$ cat config.mk
export PLATFORM = ihp-sg13g2
export DESIGN_NAME = uart_tx_fifo
export DESIGN_NICKNAME = d
export VERILOG_FILES = /design/src/rtl/uart_tx_fifo.sv
export SDC_FILE = /design/constraint.sdc
export NUM_CORES = 1
export LEC_CHECK = 0
export ABC_AREA = 1
export BUFFER_PORTS_ARGS = -buffer_cell sg13g2_buf_4
export CAP_MARGIN = 20
export CELL_PAD_IN_SITES_DETAIL_PLACEMENT = 1
export CELL_PAD_IN_SITES_GLOBAL_PLACEMENT = 1
export CORE_MARGIN = 30
export CORE_UTILIZATION = 40
export DETAILED_ROUTE_END_ITERATION = 10
export GPL_ROUTABILITY_DRIVEN = 0
export PLACE_DENSITY = 0.65
export SKIP_LAST_GASP = 1
export SLEW_MARGIN = 40
export SYNTH_ARGS = -nofsm -noshare
export SYNTH_HDL_FRONTEND = slang
export SYNTH_SLANG_ARGS = --single-unit
export TNS_END_PERCENT = 10
$ cat constraint.sdc
create_clock -name clk -period 3.1 [get_ports clk]
set_input_delay 0 -clock clk [delete_from_list [all_inputs] [get_ports clk]]
set_output_delay 0 -clock clk [all_outputs]
set_load 0.01 [all_outputs]
$ cat src/rtl/uart_tx_fifo.sv
// rtl/uart_tx_fifo.sv - byte FIFO feeding a parameterised UART transmitter
module uart_tx_fifo #(
    parameter int CLK_CYCLES = 4167,
    parameter int CTR_WIDTH  = 16,
    parameter int DATA_BITS  = 8,
    parameter int PARITY     = 0,
    parameter int STOP_BITS  = 1,
    parameter int FIFO_AW    = 4
) (
    input  logic               clk,
    input  logic               rst,
    input  logic [7:0]         data,
    input  logic               req,
    output logic               ready,
    output logic               uart_tx,
    output logic               busy,
    output logic [FIFO_AW:0]   count
);

    localparam int DEPTH = 1 << FIFO_AW;
    localparam logic [7:0] DATA_MASK = 8'((1 << DATA_BITS) - 1);
    localparam logic [CTR_WIDTH-1:0] CTR_LAST = CTR_WIDTH'(CLK_CYCLES - 1);
    localparam logic [2:0] DATA_LAST = 3'(DATA_BITS - 1);
    localparam logic [2:0] STOP_LAST = 3'(STOP_BITS - 1);

    typedef enum logic [2:0] {IDLE, START, DATA, PAR, STOP} state_t;

    state_t               state, state_n;
    logic [7:0]           mem [DEPTH];
    logic [FIFO_AW:0]     wr_ptr, rd_ptr;
    logic [CTR_WIDTH-1:0] ctr, ctr_n;
    logic [2:0]           bit_idx, bit_idx_n;
    logic [7:0]           shreg, shreg_n;
    logic                 par_bit, par_bit_n;
    logic                 tx_n;
    logic                 pop, push;
    logic                 bit_end;
    logic [7:0]           head;
    logic                 head_par;

    // Pointers carry one extra bit so full and empty are distinguishable.
    assign count    = wr_ptr - rd_ptr;
    assign ready    = (count != (FIFO_AW + 1)'(DEPTH));
    assign busy     = (state != IDLE) || (count != '0);
    assign push     = req && ready;
    assign head     = mem[rd_ptr[FIFO_AW-1:0]];
    assign head_par = (PARITY == 1) ? ~^head : ^head;
    assign bit_end  = (ctr == CTR_LAST);

    always_ff @(posedge clk) begin
        if (push) begin
            mem[wr_ptr[FIFO_AW-1:0]] <= data & DATA_MASK;
        end
    end

    always_ff @(posedge clk or posedge rst) begin
        if (rst) begin
            state   <= IDLE;
            ctr     <= '0;
            bit_idx <= '0;
            shreg   <= '0;
            par_bit <= 1'b0;
            uart_tx <= 1'b1;
            wr_ptr  <= '0;
            rd_ptr  <= '0;
        end else begin
            state   <= state_n;
            ctr     <= ctr_n;
            bit_idx <= bit_idx_n;
            shreg   <= shreg_n;
            par_bit <= par_bit_n;
            uart_tx <= tx_n;
            if (push) wr_ptr <= wr_ptr + 1'b1;
            if (pop)  rd_ptr <= rd_ptr + 1'b1;
        end
    end

    always_comb begin
        state_n   = state;
        ctr_n     = ctr;
        bit_idx_n = bit_idx;
        shreg_n   = shreg;
        par_bit_n = par_bit;
        tx_n      = uart_tx;
        pop       = 1'b0;
        case (state)
            IDLE: begin
                if (count != '0) begin
                    pop       = 1'b1;
                    state_n   = START;
                    tx_n      = 1'b0;
                    shreg_n   = head;
                    par_bit_n = head_par;
                    ctr_n     = '0;
                end
            end
            START: begin
                if (bit_end) begin
                    state_n   = DATA;
                    ctr_n     = '0;
                    bit_idx_n = '0;
                    tx_n      = shreg[0];
                    shreg_n   = shreg >> 1;
                end else begin
                    ctr_n = ctr + 1'b1;
                end
            end
            DATA: begin
                if (bit_end) begin
                    ctr_n = '0;
                    if (bit_idx == DATA_LAST) begin
                        bit_idx_n = '0;
                        if (PARITY != 0) begin
                            state_n = PAR;
                            tx_n    = par_bit;
                        end else begin
                            state_n = STOP;
                            tx_n    = 1'b1;
                        end
                    end else begin
                        bit_idx_n = bit_idx + 1'b1;
                        tx_n      = shreg[0];
                        shreg_n   = shreg >> 1;
                    end
                end else begin
                    ctr_n = ctr + 1'b1;
                end
            end
            PAR: begin
                if (bit_end) begin
                    state_n   = STOP;
                    ctr_n     = '0;
                    bit_idx_n = '0;
                    tx_n      = 1'b1;
                end else begin
                    ctr_n = ctr + 1'b1;
                end
            end
            STOP: begin
                if (bit_end) begin
                    ctr_n = '0;
                    if (bit_idx == STOP_LAST) begin
                        // Chain straight into the next frame when words are waiting.
                        if (count != '0) begin
                            pop       = 1'b1;
                            state_n   = START;
                            tx_n      = 1'b0;
                            shreg_n   = head;
                            par_bit_n = head_par;
                        end else begin
                            state_n = IDLE;
                            tx_n    = 1'b1;
                        end
                    end else begin
                        bit_idx_n = bit_idx + 1'b1;
                        tx_n      = 1'b1;
                    end
                end else begin
                    ctr_n = ctr + 1'b1;
                end
            end
            default: begin
                state_n = IDLE;
                ctr_n   = '0;
                tx_n    = 1'b1;
            end
        endcase
    end

endmodule

Yosys cells after proc, flatten, opt, wreduce, memory -nomap -nowiden
Memories as Yosys holds them, arrays and structs flattened.
Cells that the tools add are included.

cells by class
  add/sub/neg operators = 5
  eq/ne operators = 17
  multiplexer cells = 40
  reduce and logical (&&, ||, !) cells = 14

operators by type and width
  kind                                                                count
  8-bit two-way mux                                                   6
  3-bit two-way mux                                                   12
  16-bit two-way mux                                                  2
  16-bit case mux with 2 select lines                                 1
  8-bit case mux with 4 select lines                                  1
  2-bit != test (second input constant)                               9
  16-bit by 1-bit adder with 16-bit output (second input constant)    1
  16-bit by 13-bit == test with 1-bit output (second input constant)  1
  3-bit case mux with 5 select lines                                  1
  1-bit two-way mux                                                   14
  5-bit by 1-bit adder with 5-bit output (second input constant)      2
  5-bit AND reduction                                                 2
  3-bit case mux with 3 select lines                                  1
  7-bit AND reduction                                                 1
  3-bit by 2-bit == test with 1-bit output (second input constant)    2
  3-bit == test (second input constant)                               2
  3-bit zero test                                                     2
  6-bit AND reduction                                                 1
  3-bit nonzero test                                                  2
  5-bit != test (second input constant)                               1
  1-bit case mux with 5 select lines                                  1
  5-bit nonzero test                                                  1
  5-bit subtractor                                                    1
  4-bit nonzero test                                                  1
  8 further kinds                                                     8

storage, ports and cells
  register bits = 41
  memory bits (writable) = 128
  input port bits = 11
  word-level logic and storage cells = 84
  memories = 1

memories
  memory  words  bits a word  read ports  clocked after memory_dff  wr ports  line  text
  mem     16     8            1           0                         1         29    logic [7:0] mem [DEPTH];

Longest topological paths before layout
Gate-level depths: netlist of run 1.

  word-level depth = 6
  depth in mapped cells = 17
  mapped depth without buffers = 15

Worst setup path before layout of run 1
OpenSTA, ideal clock, no wires.

  path kind = register to register
  start point = register wr_ptr[0]
  end point = memory mem[10][7]
  setup time = 0.126 ns
  data arrival time = 1.355 ns
  required time = 2.974 ns
  path slack = 1.619 ns
  stages on the path, launching flop included = 16
  path buffers = 4
  period minus slack after synthesis = 1.481 ns
  cells stage by stage = dfrbpq_1 buf_16 inv_8 nand2_2 a21oi_2 nand2_2 nand2_2 xnor2_1 nor2_2 a21oi_2 buf_8 nand3_1 buf_4 buf_16 nand2_1 o21ai_1

between the ends
  cells in the longest elaborated chain, start to end = 5

RTL lines
  what                                     line  text
  start: declaration                       30    logic [FIFO_AW:0] wr_ptr, rd_ptr;
  start signal: assignment                 73    if (push) wr_ptr <= wr_ptr + 1'b1;
  5-bit subtractor                         42    assign count = wr_ptr - rd_ptr;
  net count[3]                             17    output logic [FIFO_AW:0] count
  5-bit != test                            43    assign ready = (count != (FIFO_AW + 1)'(DEPTH));
  1-bit logical AND                        45    assign push = req && ready;
  1-bit two-way mux                        51    if (push) begin
  1-bit two-way mux (not written as such)  52    mem[wr_ptr[FIFO_AW-1:0]] <= data & DATA_MASK;
  end: declaration                         29

The timed path passes the listed nets, and every way through them passes these cells.

Worst setup path in the final report of run 1
  start point = register wr_ptr[2]
  end point = memory mem[1][2]

between the ends
  cells in the longest elaborated chain, start to end = 5

RTL lines
  what                                     line
  5-bit subtractor                         42
  5-bit != test                            43
  1-bit logical AND                        45
  1-bit two-way mux                        51
  1-bit two-way mux (not written as such)  52

Several ways; a longest one is shown, not always the timed one.

==> results of run 1 <==
-- routing by layer --
metal,vias to the layer above,track usage
Metal1,3734,-
Metal4,0,0
Metal2,3166,0.157
Metal3,61,0.109
Metal5,-,0
-- worst max-delay path, stage by stage, from the launching register on --
cell and delay [ns]:
dfrbpq_1 0.18, buf_1 0.19, inv_4 0.06, nor2_1 0.08
inv_1 0.05, nand2_2 0.04, nand2_2 0.04, xnor2_1 0.13
nor2_2 0.11, a21oi_2 0.10, buf_1 0.18, buf_1 0.20
nand3_1 0.24, buf_1 0.20, buf_1 0.15, o21ai_1 0.11
-- repair_timing --
item                      CTS  global route
hold endpoints to repair   61             0
setup buffers               0             0
hold buffers               12             0
-- cell families after synthesis --
kind of cell    synth area share
simple gates               0.252
compound gates             0.121
flops                      0.530
buf+inv                   0.0829
other cells             0.000465
xor+xnor                  0.0130
-- cell type report --
cell class	instances	area share
Sequential cell	169	0.455
Multi-Input combinational cell	694	0.332
Clock buffer	49	0.0827
Timing Repair Buffer	116	0.0595
Tie cell	128	0.0511
Inverter	52	0.0169
Clock inverter	9	0.00269
-- Yosys cell counts, drive strengths merged (7+ instances only) --
cell type | number | area (um2)
nor3 | 7 | 70.8
a22oi | 12 | 130
a21oi | 42 | 392
dfrbpq | 169 | 8280
nand3 | 127 | 1150
buf | 74 | 987
o21ai | 145 | 1320
nand2 | 225 | 1670
nor2b | 7 | 67.1
nor2 | 40 | 301
inv | 52 | 307
nand2b | 58 | 532
xnor2 | 12 | 174
-- final timing paths --
path                            slack, ns    endpoint  cells past startpoint        from
max in group asynchronous            2.12    shreg[6]                      6         rst
worst min-delay path                 0.20  mem[12][1]                      4     data[1]
worst min register to register       0.28  mem[12][1]                      2  mem[12][1]
worst max-delay path                 0.89   mem[1][2]                     15   wr_ptr[2]
min in group asynchronous            0.26   wr_ptr[1]                      3         rst
worst max register to register       0.89   mem[1][2]                     15   wr_ptr[2]
-- state kept, by name, summed over array words and instances, names as in the netlist --
| register | cells |
|---|---|
| bit_idx | 3 |
| ctr | 16 |
| mem | 128 |
| rd_ptr | 5 |
| shreg | 8 |
| state | 3 |
| uart_tx | 1 |
| wr_ptr | 5 |
-- stage by stage --
step	setup slack, ns	cell area (um2)	power [mW]	utilization
after detailed placement	0.925	16400	5.44	0.424
after global routing	0.698	18200	8.05	0.469
after global placement	1.04	16400	5.40	0.424
after CTS	0.911	18200	7.75	0.469
after floorplan	1.62	16500	5.14	-
final	0.892	18200	7.71	0.469
-- power by group --
group,switching [mW],internal [mW],total [mW]
clock network,0.742,1.54,2.28
logic,0.684,0.516,1.20
registers,0.247,3.98,4.23
total,1.67,6.03,7.71
==> reports/qor.yml, run 1 <==
status: "finished with violations"
violations: "max-fanout violations"
io_buffers: 18
grt_use_total: 0.0652
worstPathRequired_ns: 3.34
antenna_found_initial: 0
hold_violations: 0
clk_pin_slew_ns: 0.03
wl_metal2_um: 16600
cp_max_fo: 8
drv_cap: 0
cts-buffers-inserted: 49
yosysSeqAreaShare: 0.530
ys_ff_latch: 169
max_slew.worst_pin.slew_ns: 0.600
wl_per_cell_um: 26.1
hold_class: "input pin to flip-flop"
fin_crit_sh: 0.712
cts_root_buffer: "buf_8"
critical_path.endpoint_type: "flip-flop"
antenna-diode-count: 0
p_leak_nw: 1270
pin_count: 19
cts_htree_levels: 5
drc: 0
routed.top_layer: "Metal4"
postRouteAntennaNets: 0
drv_fanout: 1
cts_max_path_buffers: 3
fin_crit_ns: 2.21
tapCellCount: 0
avgSynthCellArea_um2: 15.8
synthFlopType: "dfrbpq_1"
ys_warn_count: 1
setup_viol: 0
dp_cells: 1147
die_w_um: 258
start_util: 0.403
multi_input_comb_area_um2: 6030
slew_violations: 0
arrival_ns: 2.45
drt_iter0_markers: 258
final_cell_mix: "nand2_1, dfrbpq_1, o21ai_1"
power_density_nw_per_um2: 424
grt_pass1_wl_um: 50600
grt_pass1_vias: 7736
synthCells: 990
wl_metal4_um: 480
yosysUniqueCellTypes: 36
core_area_um2: 38800
rsz0062_at_grt: "false"
syn_area_um2: 15600
finalSetupTns_ns: 0
cts_resized: 0
cts_tree: "done"
whs_ns: 0.199
cts.sinks: 169
post_drt_via_cell_ratio: 5.72
seq_area_um2: 8280
grt-ovfl-total: 0
final_layout_size_suffix_gt1_frac: 0.0748
clk_latency_ns: 0.37
dpl.hpwl_um: 23800
slew_headroom: 0.761
dr.pass1.iters: 4
nets: 1221
max_freq_ghz: 0.453
final_common_cell: "nand2_1"
wl_metal3_um: 14700
rows: 52
fin_skew_ns: 0.00734
start_kind: "flip-flop"
critPathKind: "flip-flop to flip-flop"
stdcell_count: 1217
vdd.ir_drop.worst_mv: 10.5
vias: 6961
routed_wl_um: 31800
area_growth_pct: 16.5
grt_max_degree: 17
fp.dieH_um: 258
fillerInstances: 2721
die_area_um2: 66300
(Power assumes the default switching activity.)
==> run 2: changes to the inputs <==
- ABC_AREA: 1 -> 0
- PLACE_DENSITY: 0.65 -> 0.64
- clock period: 3.1 -> 1.8 ns (I/O delays scaled with it)
==> run 2 against run 1 <==
  * Largest cell class unchanged
  * Largest power group unchanged
  * Final cell count fell by 25%
  * Sequential share of layout area is 0.068 points lower
  * Core utilization grew 1.3 points
  * Combinational power grew to 2.5 times the previous value
  * The run still ends with max-fanout violations unresolved
==> reports/qor.yml, run 2 <==
nets: 918
yosysMostFrequentCell: "dfrbpq_1"
fin_skew_ns: 0.00610
seq_area_um2: 8280
p_seq_frac: 0.529
slew_headroom: 0.832
antenna-diode-count: 0
pin_count: 19
setup_viol: 0
wl_per_cell_um: 30.7
yosys-top-cells-count: "dfrbpq_1, mux2_1, o21ai_1, nor2_1, buf_1"
grt_pass1_vias: 6207
drv_fanout: 1
p_leak_nw: 1270
multi_input_comb_area_um2: 6340
syn_area_um2: 15400
critical-path-slowest-cell: "dfrbpq_1"
area_growth_pct: 18.3
postRouteAntennaNets: 0
critPathMostFrequentCell: "inv_1"
yosysTopAreaCell: "dfrbpq_1"
critPathMaxStageDelay_ns: 0.27
power.total_mw: 14.7
place_area_um2: 16500
vias: 5494
fp.dieH_um: 256
hold_class: "input pin to flip-flop"
critical_path.endpoint_type: "primary output"
vdd.ir_drop.worst_mv: 11.3
max_freq_ghz: 0.590
slew_violations: 0
path_buf_inv: 3
antenna_found_initial: 0
clk_latency_ns: 0.37
p_sw_mw: 2.98
drt_iter0_markers: 243
fin_ws_ns: 0.106
cts_tree: "done"
avgSynthCellArea_um2: 22.0
hold_violations: 0
arrival_ns: 1.69
combinationalPowerShare: 0.207
cts_root_buffer: "buf_8"
grt-ovfl-total: 0
dr.pass1.iters: 4
synthFlopType: "dfrbpq_1"
dp_cells: 845
tapCellCount: 0
grt_pass1_wl_um: 44000
fillerInstances: 2340
crit_family: "simple AND/OR/NAND/NOR gates"
cts.sinks: 169
fin_crit_sh: 0.941
cts_htree_levels: 5
grt_max_degree: 17
die_area_um2: 65600
synth.area.top_cells: "dfrbpq_1, mux2_1, mux4_1, o21ai_1, nor2_1"
synth_top_area_frac: 0.538
critPathKind: "flip-flop to primary output"
dp_slack_ns: 0.0879
cts_max_path_buffers: 3
synthCells: 699
pwr-share-clk: 0.264
fin_area_um2: 18200
final_layout_size_suffix_gt1_frac: 0.0985
cts-buffers-inserted: 49
final_util: 0.482
final_cell_mix: "dfrbpq_1, mux2_1, tiehi"
dpl.hpwl_um: 20600
drc: 0
largest_reg_flops: 128
violations: "max-fanout violations"
final_common_cell: "dfrbpq_1"
switching_share: 0.202
stdcell_count: 914
io_buffers: 18
post_drt_via_cell_ratio: 6.01
clk_pin_slew_ns: 0.03
cp_max_fo: 8
power_density_nw_per_um2: 809
status: "finished with violations"
start_util: 0.408
core_area_um2: 37800
rows: 51
rsz0062_at_grt: "true"
die_w_um: 256
max_slew.worst_pin.slew_ns: 0.421
fin_crit_ns: 1.69
drv_cap: 0
yosysUniqueCellTypes: 32
ys_warn_count: 1
yosysSeqAreaShare: 0.538
routed_wl_um: 28100
grt_use_total: 0.0577
worstPathRequired_ns: 1.80
start_kind: "flip-flop"
r2r_setup_slack_ns: 0.15
ys_ff_latch: 169
path_cells: "nor2b_1 -> inv_1 -> a21o_1 -> mux2_1 -> and4_2 -> inv_1 -> buf_4"
power.internal_mw: 11.8
## run 2: area by class of cell
class                      count  share of cell area
inverter                      16             0.00478
clock inverter                 9             0.00269
sequential                   169               0.455
tie                          128              0.0510
multi-input combinational    439               0.348
clock buffer                  49              0.0826
timing repair buffer         104              0.0562
## run 2: path summary, 6_finish.rpt
path / startpoint / to / cells after the start
worst max-delay path: rd_ptr[2] / busy / 7
worst max register to register: rd_ptr[0] / shreg[0] / 9
max in group asynchronous: rst / wr_ptr[3] / 5
worst min-delay path: data[1] / mem[4][1] / 3
min in group asynchronous: rst / ctr[14] / 3
worst min register to register: uart_tx / uart_tx / 2
## run 2: per-stage QoR
| stage | setup TNS, ns | hold slack (ns) |
|---|---|---|
| 2_1_floorplan | 0 | 0.182 |
| 3_3_place_gp | 0 | 0.202 |
| 3_5_place_dp | 0 | 0.209 |
| 4_1_cts | 0 | 0.00537 |
| 5_1_grt | -0.206 | 0.185 |
| 6_report | 0 | 0.213 |
## run 2: timing repair
action                                  4_1_cts  5_1_grt
endpoints found under the setup margin        0       43
hold buffers                                  9        1
setup buffers                                 0        1
hold endpoints to repair                     72        4
gates resized for setup                       0        1
## run 2: layer usage
metal   wire length [um]  track usage  share of wire  vias up
Metal5                24            0        0.00085        -
Metal2             15300        0.141           0.55     2537
Metal4               218            0         0.0078        2
Metal3             12500       0.0942           0.45       44
Metal1                 -            -              -     2911
## run 2: power by group through the flow
stage | logic, mW | registers, mW | clock network [mW]
finish | 3.05 | 7.80 | 3.89
global route | 3.32 | 7.92 | 4.12
CTS | 3.09 | 7.81 | 3.94
detailed placement | 3.03 | 7.85 | 0
global placement | 2.97 | 7.79 | 0
floorplan | 2.50 | 7.59 | 0
## run 2: cell families (layout without fill, tap and decap cells)
| kind of cell | count (synthesis) | after routing | synth area share |
|---|---|---|---|
| multiplexers | 177 | 177 | 0.251 |
| flip-flops | 169 | 169 | 0.538 |
| AND/OR/NAND/NOR | 160 | 160 | 0.0893 |
| buffers and inverters | 90 | 178 | 0.0502 |
| AO/OA/AOI/OAI | 76 | 76 | 0.0463 |
| XOR/XNOR | 26 | 26 | 0.0245 |
| other | 1 | 128 | 0.000471 |
## run 2: tightest hold or removal path: cells and delay by family
family / cells / cell delay, ns
muxes: 1 / 0.11
buffers and inverters: 2 / 0.44
==> run 3: changes to the inputs <==
- CORE_MARGIN: 30 -> 22
==> run 3 against run 2 <==
  * The flow still finishes with violations (max-fanout violations)
  * Critical path depth unchanged
  * Highest routed layer is now Metal4
  * Hold slack worse by 0.0062 ns
  * Wire length is 2.5% higher
  * Final cell count down 0.98%
  * Sequential share of layout area is 0.19 points higher
==> reports/qor.yml, run 3 (same netlist as run 2, synthesis figures left out) <==
p_leak_nw: 1270
vias: 5496
dr.pass1.iters: 4
hold_class: "input pin to flip-flop"
area_growth_pct: 17.8
power.total_mw: 14.7
worstPathRequired_ns: 2.05
drc: 0
grt_max_degree: 17
whs_ns: 0.206
setup_viol: 0
fin_ws_ns: 0.0578
dp_cells: 837
post_drt_via_cell_ratio: 6.07
antenna_found_initial: 0
hold_depth: 3
critical_path.endpoint_type: "flip-flop"
routed_wl_um: 28800
clk_pin_slew_ns: 0.03
tapCellCount: 0
rsz0062_at_grt: "true"
die_w_um: 240
dp_slack_ns: 0.0450
dpl.hpwl_um: 21100
cts_tree: "done"
critPathMaxStageDelay_ns: 0.28
postRouteAntennaNets: 0
rows: 51
core_area_um2: 37800
slew_headroom: 0.822
drv_cap: 0
die_area_um2: 57700
hold_violations: 0
final_cell_mix: "dfrbpq_1, mux2_1, tiehi"
fin_skew_ns: 0.00779
path_cells: "nor2b_1 -> o21ai_1 -> a21o_1 -> mux2_2 -> a221oi_1 -> buf_1 -> mux2_1"
start_util: 0.408
largest_reg_flops: 128
min_to: "mem[8][5]"
critPathKind: "flip-flop to flip-flop"
crit_family: "compound AO/OA/AOI/OAI gates"
cts_max_path_buffers: 3
clk_latency_ns: 0.38
path_buf_inv: 1
fin_crit_ns: 1.74
rr_startpoint: "rd_ptr[1]"
r2r_cells: 7
grt_pass1_vias: 6234
fillerInstances: 2350
grt_pass1_wl_um: 44700
max_slew.worst_pin.slew_ns: 0.447
max_freq_ghz: 0.574
stdcell_count: 905
cts_htree_levels: 5
fp.dieH_um: 240
slew_violations: 0
cp_max_fo: 8
fin_crit_sh: 0.968
finalSetupTns_ns: 0
min_from: "data[5]"
vdd.ir_drop.worst_mv: 6.55
power_density_nw_per_um2: 812
cts-buffers-inserted: 49
final_layout_size_suffix_gt1_frac: 0.0972
io_buffers: 18
critical-path-slowest-cell: "buf_1"
arrival_ns: 1.99
pin_count: 19
drt_iter0_markers: 197
cts_root_buffer: "buf_8"
wl_per_cell_um: 31.8
drv_fanout: 1
status: "finished with violations"
r2r_setup_slack_ns: 0.06
violations: "max-fanout violations"
r2r-end: "shreg[2]"
antenna-diode-count: 0
start_kind: "flip-flop"
cts.sinks: 169
nets: 909
grt-ovfl-total: 0
final_common_cell: "dfrbpq_1"
grt_use_total: 0.0675
[run 3: cell count changes in the layout (fill, tap and decap cells not counted)]
cell and change:
buf_1 -6, buf_2 -2, buf_4 -1, mux2_1 -1, mux2_2 +1
[run 3: how the worst max path moves through the flow]
stage | slack, ns | startpoint | end | cells after the start
detailed placement | 0.05 | rd_ptr[0] | shreg[6] | 7
finish | 0.06 | rd_ptr[1] | shreg[2] | 7
floorplan | 0.31 | rd_ptr[0] | mem[7][0] | 10
global route | -0.11 | wr_ptr[2] | mem[6][3] | 7
CTS | 0.02 | rd_ptr[0] | shreg[2] | 7
global placement | 0.05 | rd_ptr[0] | shreg[3] | 7
[run 3: cell type report]
cell class	instances	area, um2	share of cell area
Sequential cell	169	8280	0.457
Multi-Input combinational cell	439	6340	0.350
Clock buffer	49	1500	0.0829
Timing Repair Buffer	95	947	0.0522
Tie cell	128	929	0.0512
Inverter	16	87.1	0.00480
Clock inverter	9	49.0	0.00270
[run 3: metrics by stage]
stage	utilization	cell area [um2]
global route	0.480	18100
detailed placement	0.435	16400
floorplan	-	16300
global placement	0.435	16400
CTS	0.480	18100
finish	0.480	18100
[run 3: what timing repair did]
item | in CTS | in global routing
setup buffers | 1 | 0
hold buffers | 10 | 0
pin swaps | 1 | 0
resized for setup | 2 | 0
endpoints found under the setup margin | 3 | 61
endpoints found under the hold margin | 69 | 0
[run 3: worst register-to-register path: cells and delay by family, from the launching register on]
kind | cells | stage delay, ns
AOI/OAI and AO/OA | 3 | 0.54
buffers and inverters | 1 | 0.28
DFF | 1 | 0.23
muxes | 2 | 0.47
and+or+nand+nor | 1 | 0.10
[run 3: routing by layer]
metal,wire [um],track usage,part of all wire,vias to the layer above
Metal5,0,0,0,-
Metal4,173,0,0.0060,0
Metal3,13100,0.111,0.45,30
Metal2,15500,0.164,0.54,2574
Metal1,-,-,-,2892
[run 3: report_power, final]
part	switching, mW	internal (mW)
registers	0.580	7.21
logic	1.14	1.88
clock network	1.27	2.65
total	2.99	11.7
